===== config.mk =====
export PLATFORM = asap7
export DESIGN_NAME = motion_sequencer_flat
export DESIGN_NICKNAME = d
export VERILOG_FILES = /design/src/rtl/motion_pkg.sv /design/src/rtl/motion_sequencer_if.sv /design/src/rtl/cmd_fifo.sv /design/src/rtl/motion_sequencer.sv /design/src/flat_wrapper.sv
export SDC_FILE = /design/constraint.sdc
export NUM_CORES = 1
export LEC_CHECK = 0
export BUFFER_PORTS_ARGS = -buffer_cell BUFx2_ASAP7_75t_R
export CORE_MARGIN = 2
export CORE_UTILIZATION = 55
export CORNER = TC
export DETAILED_ROUTE_END_ITERATION = 7
export PLACE_DENSITY_LB_ADDON = 0.05
export SYNTH_ARGS = -nofsm -noshare
export SYNTH_HDL_FRONTEND = slang
export SYNTH_SLANG_ARGS = --single-unit

===== constraint.sdc =====
# times in ps, capacitances in fF
create_clock -name clk -period 410 [get_ports clk]
set_input_delay 41 -clock clk [delete_from_list [all_inputs] [get_ports clk]]
set_output_delay 41 -clock clk [all_outputs]
set_load 2 [all_outputs]

===== src/rtl/motion_pkg.sv =====
// Shared types and constants for the motion sequencer: FSM states, step word layout,
// the FIFO command payload and axis indices.
package motion_pkg;

  localparam int unsigned WORD_W   = 32;
  localparam int unsigned DIR_BIT  = 31;
  localparam int unsigned MAG_W    = 31;
  localparam int unsigned NUM_AXES = 3;
  localparam int unsigned AXIS_X   = 0;
  localparam int unsigned AXIS_Y   = 1;
  localparam int unsigned AXIS_Z   = 2;

  typedef enum logic [2:0] {
    S_IDLE,
    S_LOAD,
    S_ISSUE,
    S_SETTLE,
    S_WAIT,
    S_RELEASE
  } state_t;

  typedef logic [WORD_W-1:0] step_word_t;

  typedef struct packed {
    step_word_t        x;
    step_word_t        y;
    step_word_t        z;
    logic [WORD_W-1:0] speed;
  } cmd_t;

  // An axis takes part in a move only when its magnitude is non-zero; direction is ignored.
  function automatic logic step_nz(input step_word_t w);
    return |w[MAG_W-1:0];
  endfunction

endpackage


===== src/rtl/motion_sequencer_if.sv =====
// Command port and per-axis stepper driver bundle of the motion sequencer.
interface motion_sequencer_if;
  import motion_pkg::*;

  logic              cmd_valid;
  logic              cmd_ready;
  step_word_t        cmd_x;
  step_word_t        cmd_y;
  step_word_t        cmd_z;
  logic [WORD_W-1:0] cmd_speed;

  step_word_t        step_x;
  step_word_t        step_y;
  step_word_t        step_z;
  logic [WORD_W-1:0] speed;
  logic              start_x;
  logic              start_y;
  logic              start_z;
  logic              driving_x;
  logic              driving_y;
  logic              driving_z;
  logic [WORD_W-1:0] remain_x;
  logic [WORD_W-1:0] remain_y;
  logic [WORD_W-1:0] remain_z;

  modport slave (
    input  cmd_valid, cmd_x, cmd_y, cmd_z, cmd_speed,
    input  driving_x, driving_y, driving_z, remain_x, remain_y, remain_z,
    output cmd_ready, step_x, step_y, step_z, speed, start_x, start_y, start_z
  );

  modport master (
    output cmd_valid, cmd_x, cmd_y, cmd_z, cmd_speed,
    output driving_x, driving_y, driving_z, remain_x, remain_y, remain_z,
    input  cmd_ready, step_x, step_y, step_z, speed, start_x, start_y, start_z
  );

endinterface


===== src/rtl/cmd_fifo.sv =====
// Synchronous command FIFO with occupancy output; flush empties it in one cycle.
module cmd_fifo
  import motion_pkg::*;
#(
  parameter int unsigned DEPTH = 4
) (
  input  logic                   clk,
  input  logic                   rst,
  input  logic                   push,
  input  logic                   pop,
  input  logic                   flush,
  input  cmd_t                   din,
  output cmd_t                   head,
  output logic [$clog2(DEPTH):0] level
);

  localparam int unsigned PTR_W = $clog2(DEPTH);
  localparam int unsigned LVL_W = PTR_W + 1;

  cmd_t             mem [DEPTH];
  logic [PTR_W-1:0] wr_ptr;
  logic [PTR_W-1:0] rd_ptr;
  logic             do_push;
  logic             do_pop;

  assign do_push = push && (level != LVL_W'(DEPTH));
  assign do_pop  = pop && (level != '0);
  assign head    = mem[rd_ptr];

  always_ff @(posedge clk) begin
    if (do_push && !flush) mem[wr_ptr] <= din;
  end

  // Pointers wrap naturally because DEPTH is a power of two.
  always_ff @(posedge clk) begin
    if (rst || flush) begin
      wr_ptr <= '0;
      rd_ptr <= '0;
      level  <= '0;
    end else begin
      if (do_push) wr_ptr <= wr_ptr + PTR_W'(1);
      if (do_pop)  rd_ptr <= rd_ptr + PTR_W'(1);
      case ({do_push, do_pop})
        2'b10:   level <= level + LVL_W'(1);
        2'b01:   level <= level - LVL_W'(1);
        default: ;
      endcase
    end
  end

endmodule


===== src/rtl/motion_sequencer.sv =====
// Move scheduler for the X/Y/Z stepper drivers: queue, launch, wait, release.
// Optional move watchdog enabled by defining MOTION_SEQ_WATCHDOG_EN.
module motion_sequencer
  import motion_pkg::*;
#(
  parameter int unsigned DEPTH       = 4,
  parameter logic [31:0] WDOG_CYCLES = 32'd100_000_000
) (
  input  logic                   clk,
  input  logic                   rst,
  motion_sequencer_if.slave      bus,
  input  logic                   abort,
  output logic                   busy,
  output logic [$clog2(DEPTH):0] level,
  output logic                   move_done,
  output logic [NUM_AXES-1:0]    stall,
  output logic                   fault
);

  localparam int unsigned LVL_W = $clog2(DEPTH) + 1;

  state_t              state_q, state_d;
  cmd_t                fifo_din, head;
  logic                ready, push, pop, abort_eff, wdog_trip;
  logic [NUM_AXES-1:0] mask_q, mask_d, start_q, start_d, stall_d, rem_nz, drv;
  step_word_t          step_x_q, step_y_q, step_z_q;
  step_word_t          step_x_d, step_y_d, step_z_d;
  logic [WORD_W-1:0]   speed_q, speed_d;
  logic                busy_d, move_done_d;
  logic                unused_sign;

  assign fifo_din = {bus.cmd_x, bus.cmd_y, bus.cmd_z, bus.cmd_speed};

  // Ready depends only on occupancy (and the sticky fault), never on a same-cycle pop.
  assign ready     = (level != LVL_W'(DEPTH)) && !fault;
  assign abort_eff = abort || wdog_trip;
  assign push      = bus.cmd_valid && ready && !abort_eff;
  assign pop       = (state_q == S_IDLE) && (level != '0) && !fault && !abort_eff;

  assign rem_nz[AXIS_X] = |bus.remain_x[MAG_W-1:0];
  assign rem_nz[AXIS_Y] = |bus.remain_y[MAG_W-1:0];
  assign rem_nz[AXIS_Z] = |bus.remain_z[MAG_W-1:0];
  assign drv[AXIS_X]    = bus.driving_x;
  assign drv[AXIS_Y]    = bus.driving_y;
  assign drv[AXIS_Z]    = bus.driving_z;
  assign unused_sign    = bus.remain_x[DIR_BIT] ^ bus.remain_y[DIR_BIT] ^ bus.remain_z[DIR_BIT];

  assign bus.cmd_ready = ready;
  assign bus.step_x    = step_x_q;
  assign bus.step_y    = step_y_q;
  assign bus.step_z    = step_z_q;
  assign bus.speed     = speed_q;
  assign bus.start_x   = start_q[AXIS_X];
  assign bus.start_y   = start_q[AXIS_Y];
  assign bus.start_z   = start_q[AXIS_Z];

  cmd_fifo #(.DEPTH(DEPTH)) u_fifo (
    .clk   (clk),
    .rst   (rst),
    .push  (push),
    .pop   (pop),
    .flush (abort_eff),
    .din   (fifo_din),
    .head  (head),
    .level (level)
  );

  // State register together with the registered outputs.
  always_ff @(posedge clk) begin
    if (rst) begin
      state_q   <= S_IDLE;
      mask_q    <= '0;
      start_q   <= '0;
      step_x_q  <= '0;
      step_y_q  <= '0;
      step_z_q  <= '0;
      speed_q   <= '0;
      busy      <= 1'b0;
      move_done <= 1'b0;
      stall     <= '0;
    end else begin
      state_q   <= state_d;
      mask_q    <= mask_d;
      start_q   <= start_d;
      step_x_q  <= step_x_d;
      step_y_q  <= step_y_d;
      step_z_q  <= step_z_d;
      speed_q   <= speed_d;
      busy      <= busy_d;
      move_done <= move_done_d;
      stall     <= stall_d;
    end
  end

  always_comb begin
    state_d = state_q;
    if (abort_eff) begin
      state_d = S_RELEASE;
    end else begin
      case (state_q)
        S_IDLE:    if (pop) state_d = S_LOAD;
        S_LOAD:    state_d = (mask_q == '0) ? S_RELEASE : S_ISSUE;
        S_ISSUE:   state_d = S_SETTLE;
        S_SETTLE:  state_d = S_WAIT;
        S_WAIT:    if ((mask_q & drv) == '0) state_d = S_RELEASE;
        S_RELEASE: state_d = S_IDLE;
        default:   state_d = S_IDLE;
      endcase
    end
  end

  always_comb begin
    mask_d      = mask_q;
    start_d     = start_q;
    step_x_d    = step_x_q;
    step_y_d    = step_y_q;
    step_z_d    = step_z_q;
    speed_d     = speed_q;
    move_done_d = 1'b0;
    stall_d     = '0;
    busy_d      = (state_d != S_IDLE);
    if (abort_eff) begin
      start_d = '0;
      // Only a move whose starts were already raised can report a stall.
      if (state_q == S_SETTLE || state_q == S_WAIT) stall_d = mask_q & rem_nz;
    end else begin
      case (state_q)
        S_IDLE: begin
          if (pop) begin
            step_x_d       = head.x;
            step_y_d       = head.y;
            step_z_d       = head.z;
            speed_d        = (head.speed == '0) ? WORD_W'(1) : head.speed;
            mask_d[AXIS_X] = step_nz(head.x);
            mask_d[AXIS_Y] = step_nz(head.y);
            mask_d[AXIS_Z] = step_nz(head.z);
          end
        end
        S_LOAD:  move_done_d = (mask_q == '0);
        S_ISSUE: start_d = mask_q;
        S_WAIT: begin
          if (state_d == S_RELEASE) begin
            start_d     = '0;
            stall_d     = mask_q & rem_nz;
            move_done_d = 1'b1;
          end
        end
        default: ;
      endcase
    end
  end

`ifdef MOTION_SEQ_WATCHDOG_EN
  logic [31:0] wdog_q;
  logic        fault_q;

  // Trips on the WAIT cycle whose increment would reach the limit.
  assign wdog_trip = (state_q == S_WAIT) && ((wdog_q + 32'd1) >= WDOG_CYCLES);
  assign fault     = fault_q;

  always_ff @(posedge clk) begin
    if (rst) begin
      wdog_q  <= '0;
      fault_q <= 1'b0;
    end else begin
      if (state_q == S_ISSUE)     wdog_q <= '0;
      else if (state_q == S_WAIT) wdog_q <= wdog_q + 32'd1;
      if (wdog_trip) fault_q <= 1'b1;
    end
  end
`else
  logic unused_wdog;
  assign unused_wdog = ^WDOG_CYCLES;
  assign wdog_trip   = 1'b0;
  assign fault       = 1'b0;
`endif

endmodule


===== src/flat_wrapper.sv =====
// flat-port wrapper written by rule: the top's interface ports become plain ports
module motion_sequencer_flat import motion_pkg::*;
#(
  parameter int unsigned DEPTH       = 4,
  parameter logic [31:0] WDOG_CYCLES = 32'd100_000_000
)
  (clk, rst, abort, busy, level, move_done, stall, fault, bus_cmd_valid, bus_cmd_x, bus_cmd_y, bus_cmd_z, bus_cmd_speed, bus_driving_x, bus_driving_y, bus_driving_z, bus_remain_x, bus_remain_y, bus_remain_z, bus_cmd_ready, bus_step_x, bus_step_y, bus_step_z, bus_speed, bus_start_x, bus_start_y, bus_start_z);
  motion_sequencer_if bus_i ();
  input  logic clk;
  input  logic rst;
  input  logic abort;
  output logic busy;
  output logic [$clog2(DEPTH):0] level;
  output logic move_done;
  output logic [NUM_AXES-1:0] stall;
  output logic fault;
  input wire logic [$bits(bus_i.cmd_valid)-1:0] bus_cmd_valid;
  input wire logic [$bits(bus_i.cmd_x)-1:0] bus_cmd_x;
  input wire logic [$bits(bus_i.cmd_y)-1:0] bus_cmd_y;
  input wire logic [$bits(bus_i.cmd_z)-1:0] bus_cmd_z;
  input wire logic [$bits(bus_i.cmd_speed)-1:0] bus_cmd_speed;
  input wire logic [$bits(bus_i.driving_x)-1:0] bus_driving_x;
  input wire logic [$bits(bus_i.driving_y)-1:0] bus_driving_y;
  input wire logic [$bits(bus_i.driving_z)-1:0] bus_driving_z;
  input wire logic [$bits(bus_i.remain_x)-1:0] bus_remain_x;
  input wire logic [$bits(bus_i.remain_y)-1:0] bus_remain_y;
  input wire logic [$bits(bus_i.remain_z)-1:0] bus_remain_z;
  output wire logic [$bits(bus_i.cmd_ready)-1:0] bus_cmd_ready;
  output wire logic [$bits(bus_i.step_x)-1:0] bus_step_x;
  output wire logic [$bits(bus_i.step_y)-1:0] bus_step_y;
  output wire logic [$bits(bus_i.step_z)-1:0] bus_step_z;
  output wire logic [$bits(bus_i.speed)-1:0] bus_speed;
  output wire logic [$bits(bus_i.start_x)-1:0] bus_start_x;
  output wire logic [$bits(bus_i.start_y)-1:0] bus_start_y;
  output wire logic [$bits(bus_i.start_z)-1:0] bus_start_z;
  assign bus_i.cmd_valid = bus_cmd_valid;
  assign bus_i.cmd_x = bus_cmd_x;
  assign bus_i.cmd_y = bus_cmd_y;
  assign bus_i.cmd_z = bus_cmd_z;
  assign bus_i.cmd_speed = bus_cmd_speed;
  assign bus_i.driving_x = bus_driving_x;
  assign bus_i.driving_y = bus_driving_y;
  assign bus_i.driving_z = bus_driving_z;
  assign bus_i.remain_x = bus_remain_x;
  assign bus_i.remain_y = bus_remain_y;
  assign bus_i.remain_z = bus_remain_z;
  assign bus_cmd_ready = bus_i.cmd_ready;
  assign bus_step_x = bus_i.step_x;
  assign bus_step_y = bus_i.step_y;
  assign bus_step_z = bus_i.step_z;
  assign bus_speed = bus_i.speed;
  assign bus_start_x = bus_i.start_x;
  assign bus_start_y = bus_i.start_y;
  assign bus_start_z = bus_i.start_z;
  motion_sequencer #(.DEPTH(DEPTH), .WDOG_CYCLES(WDOG_CYCLES)) u_core (.clk(clk), .rst(rst), .bus(bus_i), .abort(abort), .busy(busy), .level(level), .move_done(move_done), .stall(stall), .fault(fault));
endmodule

# Word level (Yosys, flattened, before mapping)
# Memories as Yosys holds them, arrays and structs flattened. A register that Yosys moved wholly into a read port is not among the register bits.
# Index checks and enable logic that the tools add are counted.
word_totals:
  in_bits: 231
  wordCells: 76
  output_inout_bits: 141
  memories: 1
  ramBits: 512
  reg_bits: 149
op_classes:
  bitwise: 3
  addsub: 4
  reduce_logical: 27
  muxes: 19
  eq_ne: 9
mem_list:
  columns: ["memory", "depth", "word_bits", "rd", "rd_clocked_by_memory_dff", "write_ports", "line", "text"]
  rows:
  - ["u_core.u_fifo.mem", 4, 128, 1, 1, 1, "cmd_fifo.sv:20", "cmd_t mem [DEPTH];"]
op_table:
  columns: ["operator", "n"]
  rows:
  - ["OR reduction 31 bit", 6]
  - ["zero test 32 bit", 1]
  - ["2-to-1 mux 32 bit", 1]
  - ["2-to-1 mux 3 bit", 9]
  - ["one-hot mux 3 bit (5 select lines)", 1]
  - ["one-hot mux 3 bit (2 select lines)", 2]
  - ["zero test 3 bit", 3]
  - ["logical AND 1 bit", 7]
  - ["bitwise AND 3 bit", 2]
  - ["equality test 3 x 2 -> 1 bit, second input constant", 2]
  - ["equality test 3 bit, second input constant", 2]
  - ["nonzero test 3 bit", 2]
  - ["adder 2 x 1 -> 2 bit, second input constant", 2]
  - ["2-to-1 mux 2 bit", 2]
  - ["nonzero test 2 bit", 2]
  - ["adder 3 x 1 -> 3 bit, second input constant", 1]
  - ["equality test 3 x 1 -> 1 bit, second input constant", 1]
  - ["2-to-1 mux 1 bit", 3]
  - ["inequality test 3 bit, second input constant", 1]
  - ["AND reduction 3 bit", 1]
  - ["subtractor 3 x 1 -> 3 bit, second input constant", 1]
  - ["equality test 2 x 1 -> 1 bit, second input constant", 1]
  - ["equality test 2 bit, second input constant", 1]
  - ["logical OR 1 bit", 2]
  - ["other kinds (6)", 6]

# Longest topological paths before layout
# Gate-level depths: netlist of run 1.
depth:
  word_depth: 10
  depth_mapped: 10
  depth_no_buf: 7

# Hierarchy
# From an unflattened synthesis of run 1, not the netlist that was laid out.
unflattened:
  hier_cells: 3582
  area_unflattened_um2: 450.260
modules_own_cells:
  columns: ["mod", "cells_each", "seq_area_each_um2", "area_each_um2", "n_inst"]
  rows:
  - ["cmd_fifo", 2877, 151.924, 357.516, 1]
  - ["motion_sequencer", 705, 41.407, 92.743, 1]

# Least setup slack after synthesis of run 1
# OpenSTA, ideal clock, no wires.
synth_timing:
  kind: "register to register"
  from: "register (tool-made name)"
  to: "register u_core.speed_q[0], in the netlist u_core.bus.speed[0]"
  synth_period_minus_slack_ps: 328.6
  required_time_ps: 389.2
  arrival_ps: 307.8
  slack_ps: 81.4
  path_buffers: 2
  setup_time_ps: 20.8
  stages_incl_launch_ff: 10
  cell_sequence: "DFFHQNx1 -> INVx1 -> BUFx3 -> BUFx2 -> OA211x2 -> AO21x1 -> OR4x1 -> OR4x1 -> OR4x1 -> AOI221x1"
synth_lines:
  columns: ["element", "line", "text"]
  rows:
  - ["end signal, assigned", "motion_sequencer.sv:88", "speed_q <= speed_d;"]
  - ["end, declared", "motion_sequencer.sv:28", "logic [WORD_W-1:0] speed_q, speed_d;"]

# Worst setup path after layout of run 1
layout_timing:
  from: "register u_core.u_fifo.level[1]"
  to: "memory u_core.u_fifo.mem[2][47] in the netlist's numbering"
layout_via:
  elab_chain_cells: 7
layout_rtl:
  columns: ["element", "line", "text"]
  rows:
  - ["start, declared", "cmd_fifo.sv:14", "output logic [$clog2(DEPTH):0] level"]
  - ["start signal, assigned", "cmd_fifo.sv:44", "2'b10: level <= level + LVL_W'(1);"]
  - ["start signal, assigned", "cmd_fifo.sv:45", "2'b01: level <= level - LVL_W'(1);"]
  - ["inequality test 3 bit (*)", "cmd_fifo.sv:26, motion_sequencer.sv:35", null]
  - ["logical AND 1 bit (2 in series)", "motion_sequencer.sv:37", "assign push = bus.cmd_valid && ready && !abort_eff;"]
  - ["logical AND 1 bit (*)", "cmd_fifo.sv:26", "assign do_push = push && (level != LVL_W'(DEPTH));"]
  - ["logical AND 1 bit (*)", "cmd_fifo.sv:31", "if (do_push && !flush) mem[wr_ptr] <= din;"]
  - ["2-to-1 mux 1 bit (*)", "cmd_fifo.sv:31", null]
  - ["2-to-1 mux 1 bit (implied by the code) (*)", "cmd_fifo.sv:31", null]
  - ["end, declared", "cmd_fifo.sv:20", null]
# Every way passes the cells marked *; elsewhere a longest branch is shown, timed or not.

==> impl_metrics.env, run 1 <==
export IMPL_p_leak_uw=0.451
export IMPL_final_util_pct=64.0
export IMPL_die_area_mm2=0.00100
export IMPL_portBuffers=367
export IMPL_syn_num_nets=3517
export IMPL_diodes=0
export IMPL_final_hold_viol_count=0
export IMPL_setup_tns_final_ps=-6.22
export IMPL_finalInstanceArea_um2=482
export IMPL_fin_ws_ps=-6.22
export IMPL_cts_buffer_depth=3
export IMPL_r2r_slack_ps=-6
export IMPL_synth_area_um2=421
export IMPL_grt_max_degree=133
export IMPL_critPathMaxFanout=132
export IMPL_die_h_um=31.7
export IMPL_die_w_um=31.7
export IMPL_max_slew_worst_pin_slew_ps=312
export IMPL_h_tree_depth=2
export IMPL_worstSkewPairLatency_ps=93
export IMPL_ys_ff_latch=663
export IMPL_cts_sinks=663
export IMPL_num_rows=101
export IMPL_area_delta_synth_final_pct=14.5
export IMPL_min_path_type="in2reg"
export IMPL_drt_wl_total_mm=9.45
export IMPL_worstSetupStartpointType="register"
export IMPL_place_gp_congestion=0.577
export IMPL_fin_nets=4051
export IMPL_setup_viol=1
export IMPL_cts_root_buf="BUFx8"
export IMPL_antenna_left=0
export IMPL_place_inst=3736
export IMPL_fin_cells=4095
export IMPL_viasPerCell=7.23
export IMPL_dpl_hpwl_mm=6.41
export IMPL_ys_async_sr_fraction_pct=0
export IMPL_yosysWarnings=1
export IMPL_vias=29615
export IMPL_routedWlPerCell_um=2.31
export IMPL_drive_above_1_share_pct=35.5
export IMPL_pin_count=372
export IMPL_ys_seq_area_share_pct=45.9
export IMPL_endpoint_kind="register"
export IMPL_crit_required_ps=494
export IMPL_grt_pass1_wl_mm=14.5
export IMPL_yosysUniqueCellTypes=30
export IMPL_synth_cells=3286
export IMPL_dr_pass1_iters=4
export IMPL_gr_total_overflow=0
export IMPL_maxSlewViolCount=0
export IMPL_core_um2=752
export IMPL_max_cap_violations=0
export IMPL_holdWs_ps=6.56
export IMPL_dpl_instance_area_um2=446
export IMPL_cts_made_buffers=37
export IMPL_violations="setup timing"
export IMPL_clk_pin_slew_ps=19
export IMPL_arrival_ps=500
export IMPL_initial_core_util_pct=55.9
export IMPL_ys_flop_type="DFFHQNx1"
export IMPL_grt_pass1_vias=27320
export IMPL_cts_tree="built"
export IMPL_fin_crit_sh_pct=102
export IMPL_grtUsageTotal_pct=11.0
export IMPL_status="finished with violations"
export IMPL_crit_type="reg2reg"
export IMPL_power_density_mw_per_mm2=9710
export IMPL_max_freq_ghz=2.40
export IMPL_finalClockSkew_ps=9.67
export IMPL_slew_headroom_pct=2.47
export IMPL_min_period_ps=416
export IMPL_synth_area_per_cell_um2=0.128
export IMPL_drtIter0Drc=633
export IMPL_max_vdd_ir_drop_uv=4190
export IMPL_drc=0
[layout make-up]
cell class | count | area (µm²)
clock inverters | 3 | 0.219
multi-input cells | 2102 | 196
well taps | 253 | 7.38
repair buffers | 741 | 58.8
flip-flops and latches | 663 | 193
fillers | 4021 | 271
tie cells | 1 | 0.0437
clock buffers | 58 | 14.0
inverters | 274 | 12.1
[power breakdown]
group	leakage [µW]	switching, µW	internal [µW]
sequential	0.147	174	2290
combinational	0.283	336	528
clock	0.0215	645	702
total	0.451	1150	3520
[cell usage after synthesis, types with 48 or more instances]
cell / count / area [µm²]
NAND2x1: 181 / 15.8
OA21x2: 48 / 4.90
OAI21x1: 62 / 7.23
OA211x2: 240 / 28.0
INVx1: 272 / 11.9
DFFHQNx1: 663 / 193
BUFx3: 80 / 7.00
BUFx2: 158 / 11.5
AO21x1: 659 / 57.6
AND2x2: 94 / 8.22
NOR2x1: 546 / 47.8
OR2x2: 164 / 14.3
[final timing paths]
kind,start,cells after the start,end
hold / removal,bus_cmd_speed[16],4,u_core.u_fifo.mem[3][16]$_DFFE_PP_
setup / recovery,u_core.u_fifo.level[1]$_SDFFE_PP0P_,8,u_core.u_fifo.mem[2][47]$_DFFE_PP_
setup reg to reg,u_core.u_fifo.level[1]$_SDFFE_PP0P_,8,u_core.u_fifo.mem[2][47]$_DFFE_PP_
hold reg to reg,u_core.bus.step_y[6]$_SDFFE_PP0P_,1,u_core.bus.step_y[6]$_SDFFE_PP0P_
[cell families (layout without fill, tap and decap cells)]
family                    count (synthesis)  count (layout)  synth area share, %
and+or+nand+nor                        1078            1078                 22.7
AOI/OAI and AO/OA                      1020            1020                 23.6
DFF                                     663             663                 45.9
buffers and inverters                   520            1076                 7.55
xor gates and xnor gates                  4               4                0.152
other                                     1               1               0.0104
[registers in the layout (all words and copies together) (netlist names), named ones only]
| register | flops |
|---|---|
| u_core.bus.speed | 32 |
| u_core.bus.step_x | 32 |
| u_core.bus.step_y | 32 |
| u_core.bus.step_z | 32 |
| u_core.busy | 1 |
| u_core.mask_q | 3 |
| u_core.move_done | 1 |
| u_core.stall | 3 |
| u_core.start_q | 3 |
| u_core.state_q | 3 |
| u_core.u_fifo.level | 3 |
| u_core.u_fifo.mem | 512 |
| u_core.u_fifo.rd_ptr | 2 |
| u_core.u_fifo.wr_ptr | 2 |
[layout by cell type, fill, tap and decap left out, types with 48 or more instances in the layout]
master      n
OR2x2     164
AND2x2     94
OA211x2   240
NOR2x1    544
INVx1     270
AO21x1    659
NAND2x1   180
OA21x2     48
OAI21x1    62
BUFx2     664
DFFHQNx1  661
[per-stage QoR]
step                      worst slack, ps  power, µW
after CTS                            24.5       4690
final                               -6.22       4680
after detailed placement             30.4       3340
after global routing               -0.666       4800
after floorplan                      81.4       3200
after global placement               35.9       3320
[repair_timing]
| action | CTS | global route |
|---|---|---|
| hold endpoints to repair | 519 | 13 |
| setup buffers | 0 | 4 |
| hold buffers | 286 | 8 |
| setup endpoints to repair | 0 | 19 |
| resized for setup | 0 | 4 |
[critical path, stage by stage (launching register included)]
cell      delay, ps
DFFHQNx1         62
INVx2            18
OR3x2            41
NAND2x2          19
NOR2x2           20
AND3x2           31
BUFx24           34
AO21x1           61
BUFx2            21
[layer usage]
layer / wire, µm / vias up / share of wire [%] / GRT usage, %
M3: 4330 / 1493 / 46 / 21.5
M6: 0 / 2 / 0 / 0
M2: 3870 / 16040 / 41 / 26.8
M4: 979 / 210 / 10 / 3.05
M1: - / 11868 / - / -
M5: 279 / 2 / 3.0 / 2.13
M7: 0 / - / 0 / 0
No activity file was read; power rests on OpenSTA's default activity.
==> run 2: changes to the inputs <==
--- a/config.mk
+++ b/config.mk
@@ -5,12 +5,13 @@
 export SDC_FILE = /design/constraint.sdc
 export NUM_CORES = 1
 export LEC_CHECK = 0
-export BUFFER_PORTS_ARGS = -buffer_cell BUFx2_ASAP7_75t_R
+export BUFFER_PORTS_ARGS = -buffer_cell BUFx4_ASAP7_75t_R
 export CORE_MARGIN = 2
 export CORE_UTILIZATION = 55
 export CORNER = TC
 export DETAILED_ROUTE_END_ITERATION = 7
 export PLACE_DENSITY_LB_ADDON = 0.05
+export RECOVER_POWER = 100
 export SYNTH_ARGS = -nofsm -noshare
 export SYNTH_HDL_FRONTEND = slang
 export SYNTH_SLANG_ARGS = --single-unit
==> run 2 against run 1 <==
  * The flow now finishes without violations
  * Flip-flop and latch count unchanged
  * Total power is 3.9% higher
  * Critical endpoint is now u_core.mask_q[0]$_SDFFE_PP0P_
  * Fmax is 1.8% higher
  * Combinational power up 2%
  * Setup slack gained 7.2 ps
  * Largest power group unchanged
  * Utilization grew 1.3 points
  * Via count about the same
  * Largest cell class unchanged
  * Clock skew is 2.1 ps higher
  * Global-route usage hardly changed
  * First-iteration DRC count is 5.8% higher
  * Clock power increased by 12%
  * Sequential power about the same
==> impl_metrics.env, run 2 (same netlist as run 1, synthesis figures left out) <==
export IMPL_maxSlewViolCount=0
export IMPL_antenna_left=0
export IMPL_grt_max_degree=125
export IMPL_die_area_mm2=0.00100
export IMPL_portBuffers=367
export IMPL_crit_type="reg2reg"
export IMPL_fin_crit_sh_pct=99.8
export IMPL_finalClockSkew_ps=11.8
export IMPL_max_slew_worst_pin_slew_ps=212
export IMPL_vias=29606
export IMPL_cts_sinks=663
export IMPL_place_gp_congestion=0.573
export IMPL_pin_count=372
export IMPL_crit_required_ps=491
export IMPL_slowest_stage="OA211x2"
export IMPL_cts_root_buf="BUFx8"
export IMPL_final_cell_mix="DFFHQNx1 (661), AO21x1 (659), NOR2x1 (546), BUFx4 (367), BUFx2 (295)"
export IMPL_max_freq_ghz=2.44
export IMPL_dr_pass1_iters=4
export IMPL_fin_nets=4018
export IMPL_min_path_type="in2reg"
export IMPL_num_rows=101
export IMPL_routedWlPerCell_um=2.34
export IMPL_clk_pin_slew_ps=29
export IMPL_drtIter0Drc=670
export IMPL_critPathMaxFanout=96
export IMPL_cts_made_buffers=37
export IMPL_final_common_cell="DFFHQNx1"
export IMPL_initial_core_util_pct=55.9
export IMPL_regMostFlops="u_core.u_fifo.mem"
export IMPL_diodes=0
export IMPL_p_leak_uw=0.473
export IMPL_cts_tree="built"
export IMPL_min_period_ps=409
export IMPL_drt_wl_total_mm=9.52
export IMPL_die_h_um=31.7
export IMPL_max_cap_violations=0
export IMPL_slew_headroom_pct=33.8
export IMPL_setup_tns_final_ps=0
export IMPL_wl_m2_mm=3.87
export IMPL_dpl_hpwl_mm=6.50
export IMPL_drc=0
export IMPL_final_hold_viol_count=0
export IMPL_area_delta_synth_final_pct=16.8
export IMPL_cts_buffer_depth=3
export IMPL_grt_pass1_wl_mm=14.6
export IMPL_status="complete, no violations"
export IMPL_worstSetupStartpointType="register"
export IMPL_grtUsageTotal_pct=11.0
export IMPL_cts_resized=0
export IMPL_slowest_delay_ps=76
export IMPL_setup_viol=0
export IMPL_wl_m3_mm=4.38
export IMPL_endpoint_kind="register"
export IMPL_h_tree_depth=2
export IMPL_grt_pass1_vias=27237
export IMPL_crit_chain="BUFx10, OA211x2, NOR2x1, AND4x1, AND4x1, AND5x1, AOI221x1"
export IMPL_grt_setup_unrepaired="false"
export IMPL_gr_total_overflow=0
export IMPL_core_um2=752
export IMPL_largest_reg_flops=512
export IMPL_path_common_cell="AND4x1"
export IMPL_routed_wl_m4_um=997
export IMPL_fin_total_pwr_uw=4860
export IMPL_die_w_um=31.7
export IMPL_arrival_ps=490
export IMPL_worstSkewPairLatency_ps=97
export IMPL_max_vdd_ir_drop_uv=4760
export IMPL_viasPerCell=7.28
export IMPL_power_density_mw_per_mm2=9890
export IMPL_drive_above_1_share_pct=34.9
[run 2: cell types whose count changed in the layout (fill, tap and decap cells not counted), moves of 2 or more]
cell / previous run / this run
BUFx10: 14 / 12
BUFx16f: 32 / 34
BUFx2: 664 / 295
BUFx24: 3 / 9
BUFx3: 41 / 25
BUFx4: 0 / 367
BUFx4f: 12 / 7
BUFx6f: 28 / 14
INVx6: 0 / 2
NOR2x1: 544 / 546
NOR2x2: 3 / 1
[run 2: stage by stage]
step / std cells / hold WS, ps / instance area, µm² / setup slack [ps] / utilization, %
CTS: 4065 / 3.88 / 492 / 21.5 / 65.4
global route: 4068 / 4.38 / 492 / 1.05 / 65.3
floorplan: 3286 / 49.2 / 421 / 81.4 / -
global placement: 3737 / 61.9 / 456 / 32.0 / 60.6
detailed placement: 3737 / 61.3 / 456 / 34.9 / 60.6
finish: 4068 / 4.30 / 492 / 0.938 / 65.3
[run 2: layout make-up]
type | count | area, µm²
clock buffers | 61 | 16.2
inverters | 274 | 12.1
tie cells | 1 | 0.0437
repair buffers | 708 | 66.0
fillers | 3956 | 261
clock inverters | 6 | 0.627
well taps | 253 | 7.38
multi-input cells | 2102 | 196
flip-flops and latches | 663 | 193
[run 2: path summary, 6_finish.rpt]
| path | slack (ps) | end | cells past startpoint | startpoint |
|---|---|---|---|---|
| setup / recovery | 0.9 | u_core.mask_q[0]$_SDFFE_PP0P_ | 7 | register |
| hold / removal | 4 | u_core.u_fifo.mem[3][51]$_DFFE_PP_ | 4 | bus_cmd_z[19] |
| setup reg to reg | 0.9 | u_core.mask_q[0]$_SDFFE_PP0P_ | 7 | register |
| hold reg to reg | 62 | u_core.bus.speed[0]$_SDFFE_PP0P_ | 1 | u_core.bus.speed[0]$_SDFFE_PP0P_ |
[run 2: routing by layer]
metal	GRT usage [%]	vias to the layer above	part of all wire, %
M5	2.13	2	2.9
M7	0	-	0
M6	0	2	0
M3	21.6	1550	46
M4	2.99	216	10
M1	-	11808	-
M2	26.8	16028	41
[run 2: worst max-delay path: cells and delay by family (launching register included)]
family                 cells  cell delay [ps]
AO/OA/AOI/OAI              2               96
buffers and inverters      1               44
flip-flops                 1               76
AND/OR/NAND/NOR            4              139
[run 2: timing repair]
item,in CTS,in global routing
endpoints found under the hold margin,522,0
hold buffers,261,0
endpoints found under the setup margin,0,4
setup buffers,0,2
[run 2: report_power, final]
group / internal [µW] / switching [µW]
combinational: 549 / 334
clock: 839 / 674
sequential: 2290 / 175
==> run 3: changes to the inputs <==
--- a/config.mk
+++ b/config.mk
@@ -7,7 +7,7 @@
 export LEC_CHECK = 0
 export BUFFER_PORTS_ARGS = -buffer_cell BUFx4_ASAP7_75t_R
 export CORE_MARGIN = 2
-export CORE_UTILIZATION = 55
+export CORE_UTILIZATION = 49
 export CORNER = TC
 export DETAILED_ROUTE_END_ITERATION = 7
 export PLACE_DENSITY_LB_ADDON = 0.05
==> run 3 against run 2 <==
  * The flow now finishes with violations (slew limit, setup timing)
  * Setup slack worse by 14 ps
  * Global-route usage down 0.78 points
  * Clock skew down 0.28 ps
  * Sequential power about the same
  * Routed wire length up 2.0%
  * Critical path depth up 1
  * Via count down 0.53%
  * Total power down 1.7%
  * Fmax down 3.2%
  * Cell count up 0.22%
  * Flip-flop and latch count unchanged
==> impl_metrics.env, run 3 (same netlist as run 1, synthesis figures left out) <==
export IMPL_min_path_type="in2reg"
export IMPL_pin_count=372
export IMPL_min_delay_path_depth=4
export IMPL_max_cap_violations=0
export IMPL_largest_reg_flops=512
export IMPL_fin_cells=4077
export IMPL_fin_nets=4016
export IMPL_finalClockSkew_ps=11.5
export IMPL_drc=0
export IMPL_final_util_pct=58.0
export IMPL_final_cell_mix="DFFHQNx1 (661), AO21x1 (659), NOR2x1 (546), BUFx4 (367), BUFx2 (290)"
export IMPL_p_leak_uw=0.470
export IMPL_worstSkewPairLatency_ps=96
export IMPL_setup_viol=17
export IMPL_min_to="u_core.u_fifo.mem[2][47]$_DFFE_PP_"
export IMPL_drt_wl_total_mm=9.71
export IMPL_reg2reg_depth=8
export IMPL_reg2reg_to="u_core.u_fifo.mem[1][118]$_DFFE_PP_"
export IMPL_portBuffers=367
export IMPL_cts_tree="built"
export IMPL_dpl_hpwl_mm=6.54
export IMPL_die_w_um=33.3
export IMPL_status="finished with violations"
export IMPL_final_common_cell="DFFHQNx1"
export IMPL_initial_core_util_pct=49.9
export IMPL_regMostFlops="u_core.u_fifo.mem"
export IMPL_die_area_mm2=0.00111
export IMPL_r2r_start="u_core.u_fifo.level[1]$_SDFFE_PP0P_"
export IMPL_routedWlPerCell_um=2.38
export IMPL_clk_pin_slew_ps=20
export IMPL_arrival_ps=499
export IMPL_vias=29448
export IMPL_crit_required_ps=486
export IMPL_setup_tns_final_ps=-113
export IMPL_slew_headroom_pct=-12.6
export IMPL_cts_root_buf="BUFx8"
export IMPL_endpoint_kind="register"
export IMPL_grt_max_degree=129
export IMPL_cts_sinks=663
export IMPL_place_gp_congestion=0.555
export IMPL_dr_pass1_iters=4
export IMPL_min_delay_start="bus_cmd_z[15]"
export IMPL_drive_above_1_share_pct=34.8
export IMPL_grt_pass1_wl_mm=14.9
export IMPL_maxSlewViolCount=39
export IMPL_violations="slew limit, setup timing"
export IMPL_crit_type="reg2reg"
export IMPL_gr_total_overflow=0
export IMPL_nFillCells=4419
export IMPL_h_tree_depth=2
export IMPL_viasPerCell=7.22
export IMPL_cts_buffer_depth=3
export IMPL_area_delta_synth_final_pct=16.4
export IMPL_max_vdd_ir_drop_uv=4170
export IMPL_fin_ws_ps=-12.7
export IMPL_routed_wl_m4_um=844
export IMPL_power_density_mw_per_mm2=9760
export IMPL_place_inst=3746
export IMPL_die_h_um=33.3
export IMPL_wl_m2_mm=4.12
export IMPL_cts_resized=0
export IMPL_fin_crit_sh_pct=103
export IMPL_worstSetupStartpointType="register"
export IMPL_cts_made_buffers=37
export IMPL_antenna_left=0
export IMPL_critPathMaxFanout=128
export IMPL_wl_m3_mm=4.45
export IMPL_grtUsageTotal_pct=10.2
export IMPL_core_um2=844
export IMPL_diodes=0
export IMPL_r2r_slack_ps=-13
export IMPL_max_slew_worst_pin_slew_ps=360
export IMPL_num_rows=107
export IMPL_max_freq_ghz=2.37
export IMPL_min_period_ps=423
export IMPL_final_hold_viol_count=0
export IMPL_grt_pass1_vias=27408
export IMPL_drtIter0Drc=678
export IMPL_grt_setup_unrepaired="false"
run 3: worst max-delay path by stage:
stage                                                   start                             endpoint  slack, ps
after floorplan                                      register     u_core.bus.speed[0]$_SDFFE_PP0P_         81
after global placement                               register        u_core.mask_q[2]$_SDFFE_PP0P_         19
after CTS                                            register        u_core.mask_q[2]$_SDFFE_PP0P_         13
after global routing                                 register        u_core.mask_q[0]$_SDFFE_PP0P_        0.2
after detailed placement                             register        u_core.mask_q[2]$_SDFFE_PP0P_         21
final                     u_core.u_fifo.level[1]$_SDFFE_PP0P_  u_core.u_fifo.mem[1][118]$_DFFE_PP_        -13
run 3: what timing repair did:
| item | 4_1_cts | 5_1_grt |
|---|---|---|
| setup buffers | 0 | 6 |
| setup endpoints to repair | 0 | 22 |
| hold buffers | 262 | 0 |
| endpoints found under the hold margin | 522 | 0 |
run 3: power by group:
group / switching, µW / internal (µW)
logic: 331 / 547
clock network: 661 / 773
registers: 174 / 2290
total: 1170 / 3610
run 3: critical path, stage by stage (launching register included):
cell and delay [ps]:
DFFHQNx1 60, INVx2 16, OR3x2 37, NAND2x1 24
NOR2x2 26, AND3x1 31, BUFx24 35, NOR2x1 34
AO21x1 25
run 3: area by class of cell:
| class | instances | area, µm² | area share, % |
|---|---|---|---|
| flip-flops and latches | 663 | 193 | 39.5 |
| tie cells | 1 | 0.0437 | 0.00893 |
| multi-input cells | 2102 | 196 | 39.9 |
| inverters | 274 | 12.1 | 2.47 |
| clock buffers | 58 | 15.1 | 3.07 |
| clock inverters | 5 | 0.437 | 0.0893 |
| repair buffers | 706 | 65.3 | 13.3 |
| well taps | 268 | 7.81 | 1.60 |
run 3: layer usage:
layer,GRT usage [%],vias to the layer above,share of wire [%]
M7,0,-,0
M6,0,2,0
M5,2.09,2,3.1
M4,2.65,228,8.7
M3,20.1,1412,46
M2,24.8,16004,42
M1,-,11800,-
run 3: metrics by stage:
| stage | cell area, µm² | setup slack, ps | hold WS (ps) | power [µW] |
|---|---|---|---|---|
| after global routing | 490 | 0.161 | 3.98 | 4900 |
| final | 490 | -12.7 | 11.8 | 4780 |
| after CTS | 491 | 13.1 | 3.02 | 4800 |
| after detailed placement | 456 | 21.2 | 58.9 | 3360 |
| after floorplan | 421 | 81.4 | 49.2 | 3200 |
| after global placement | 456 | 19.3 | 59.2 | 3350 |
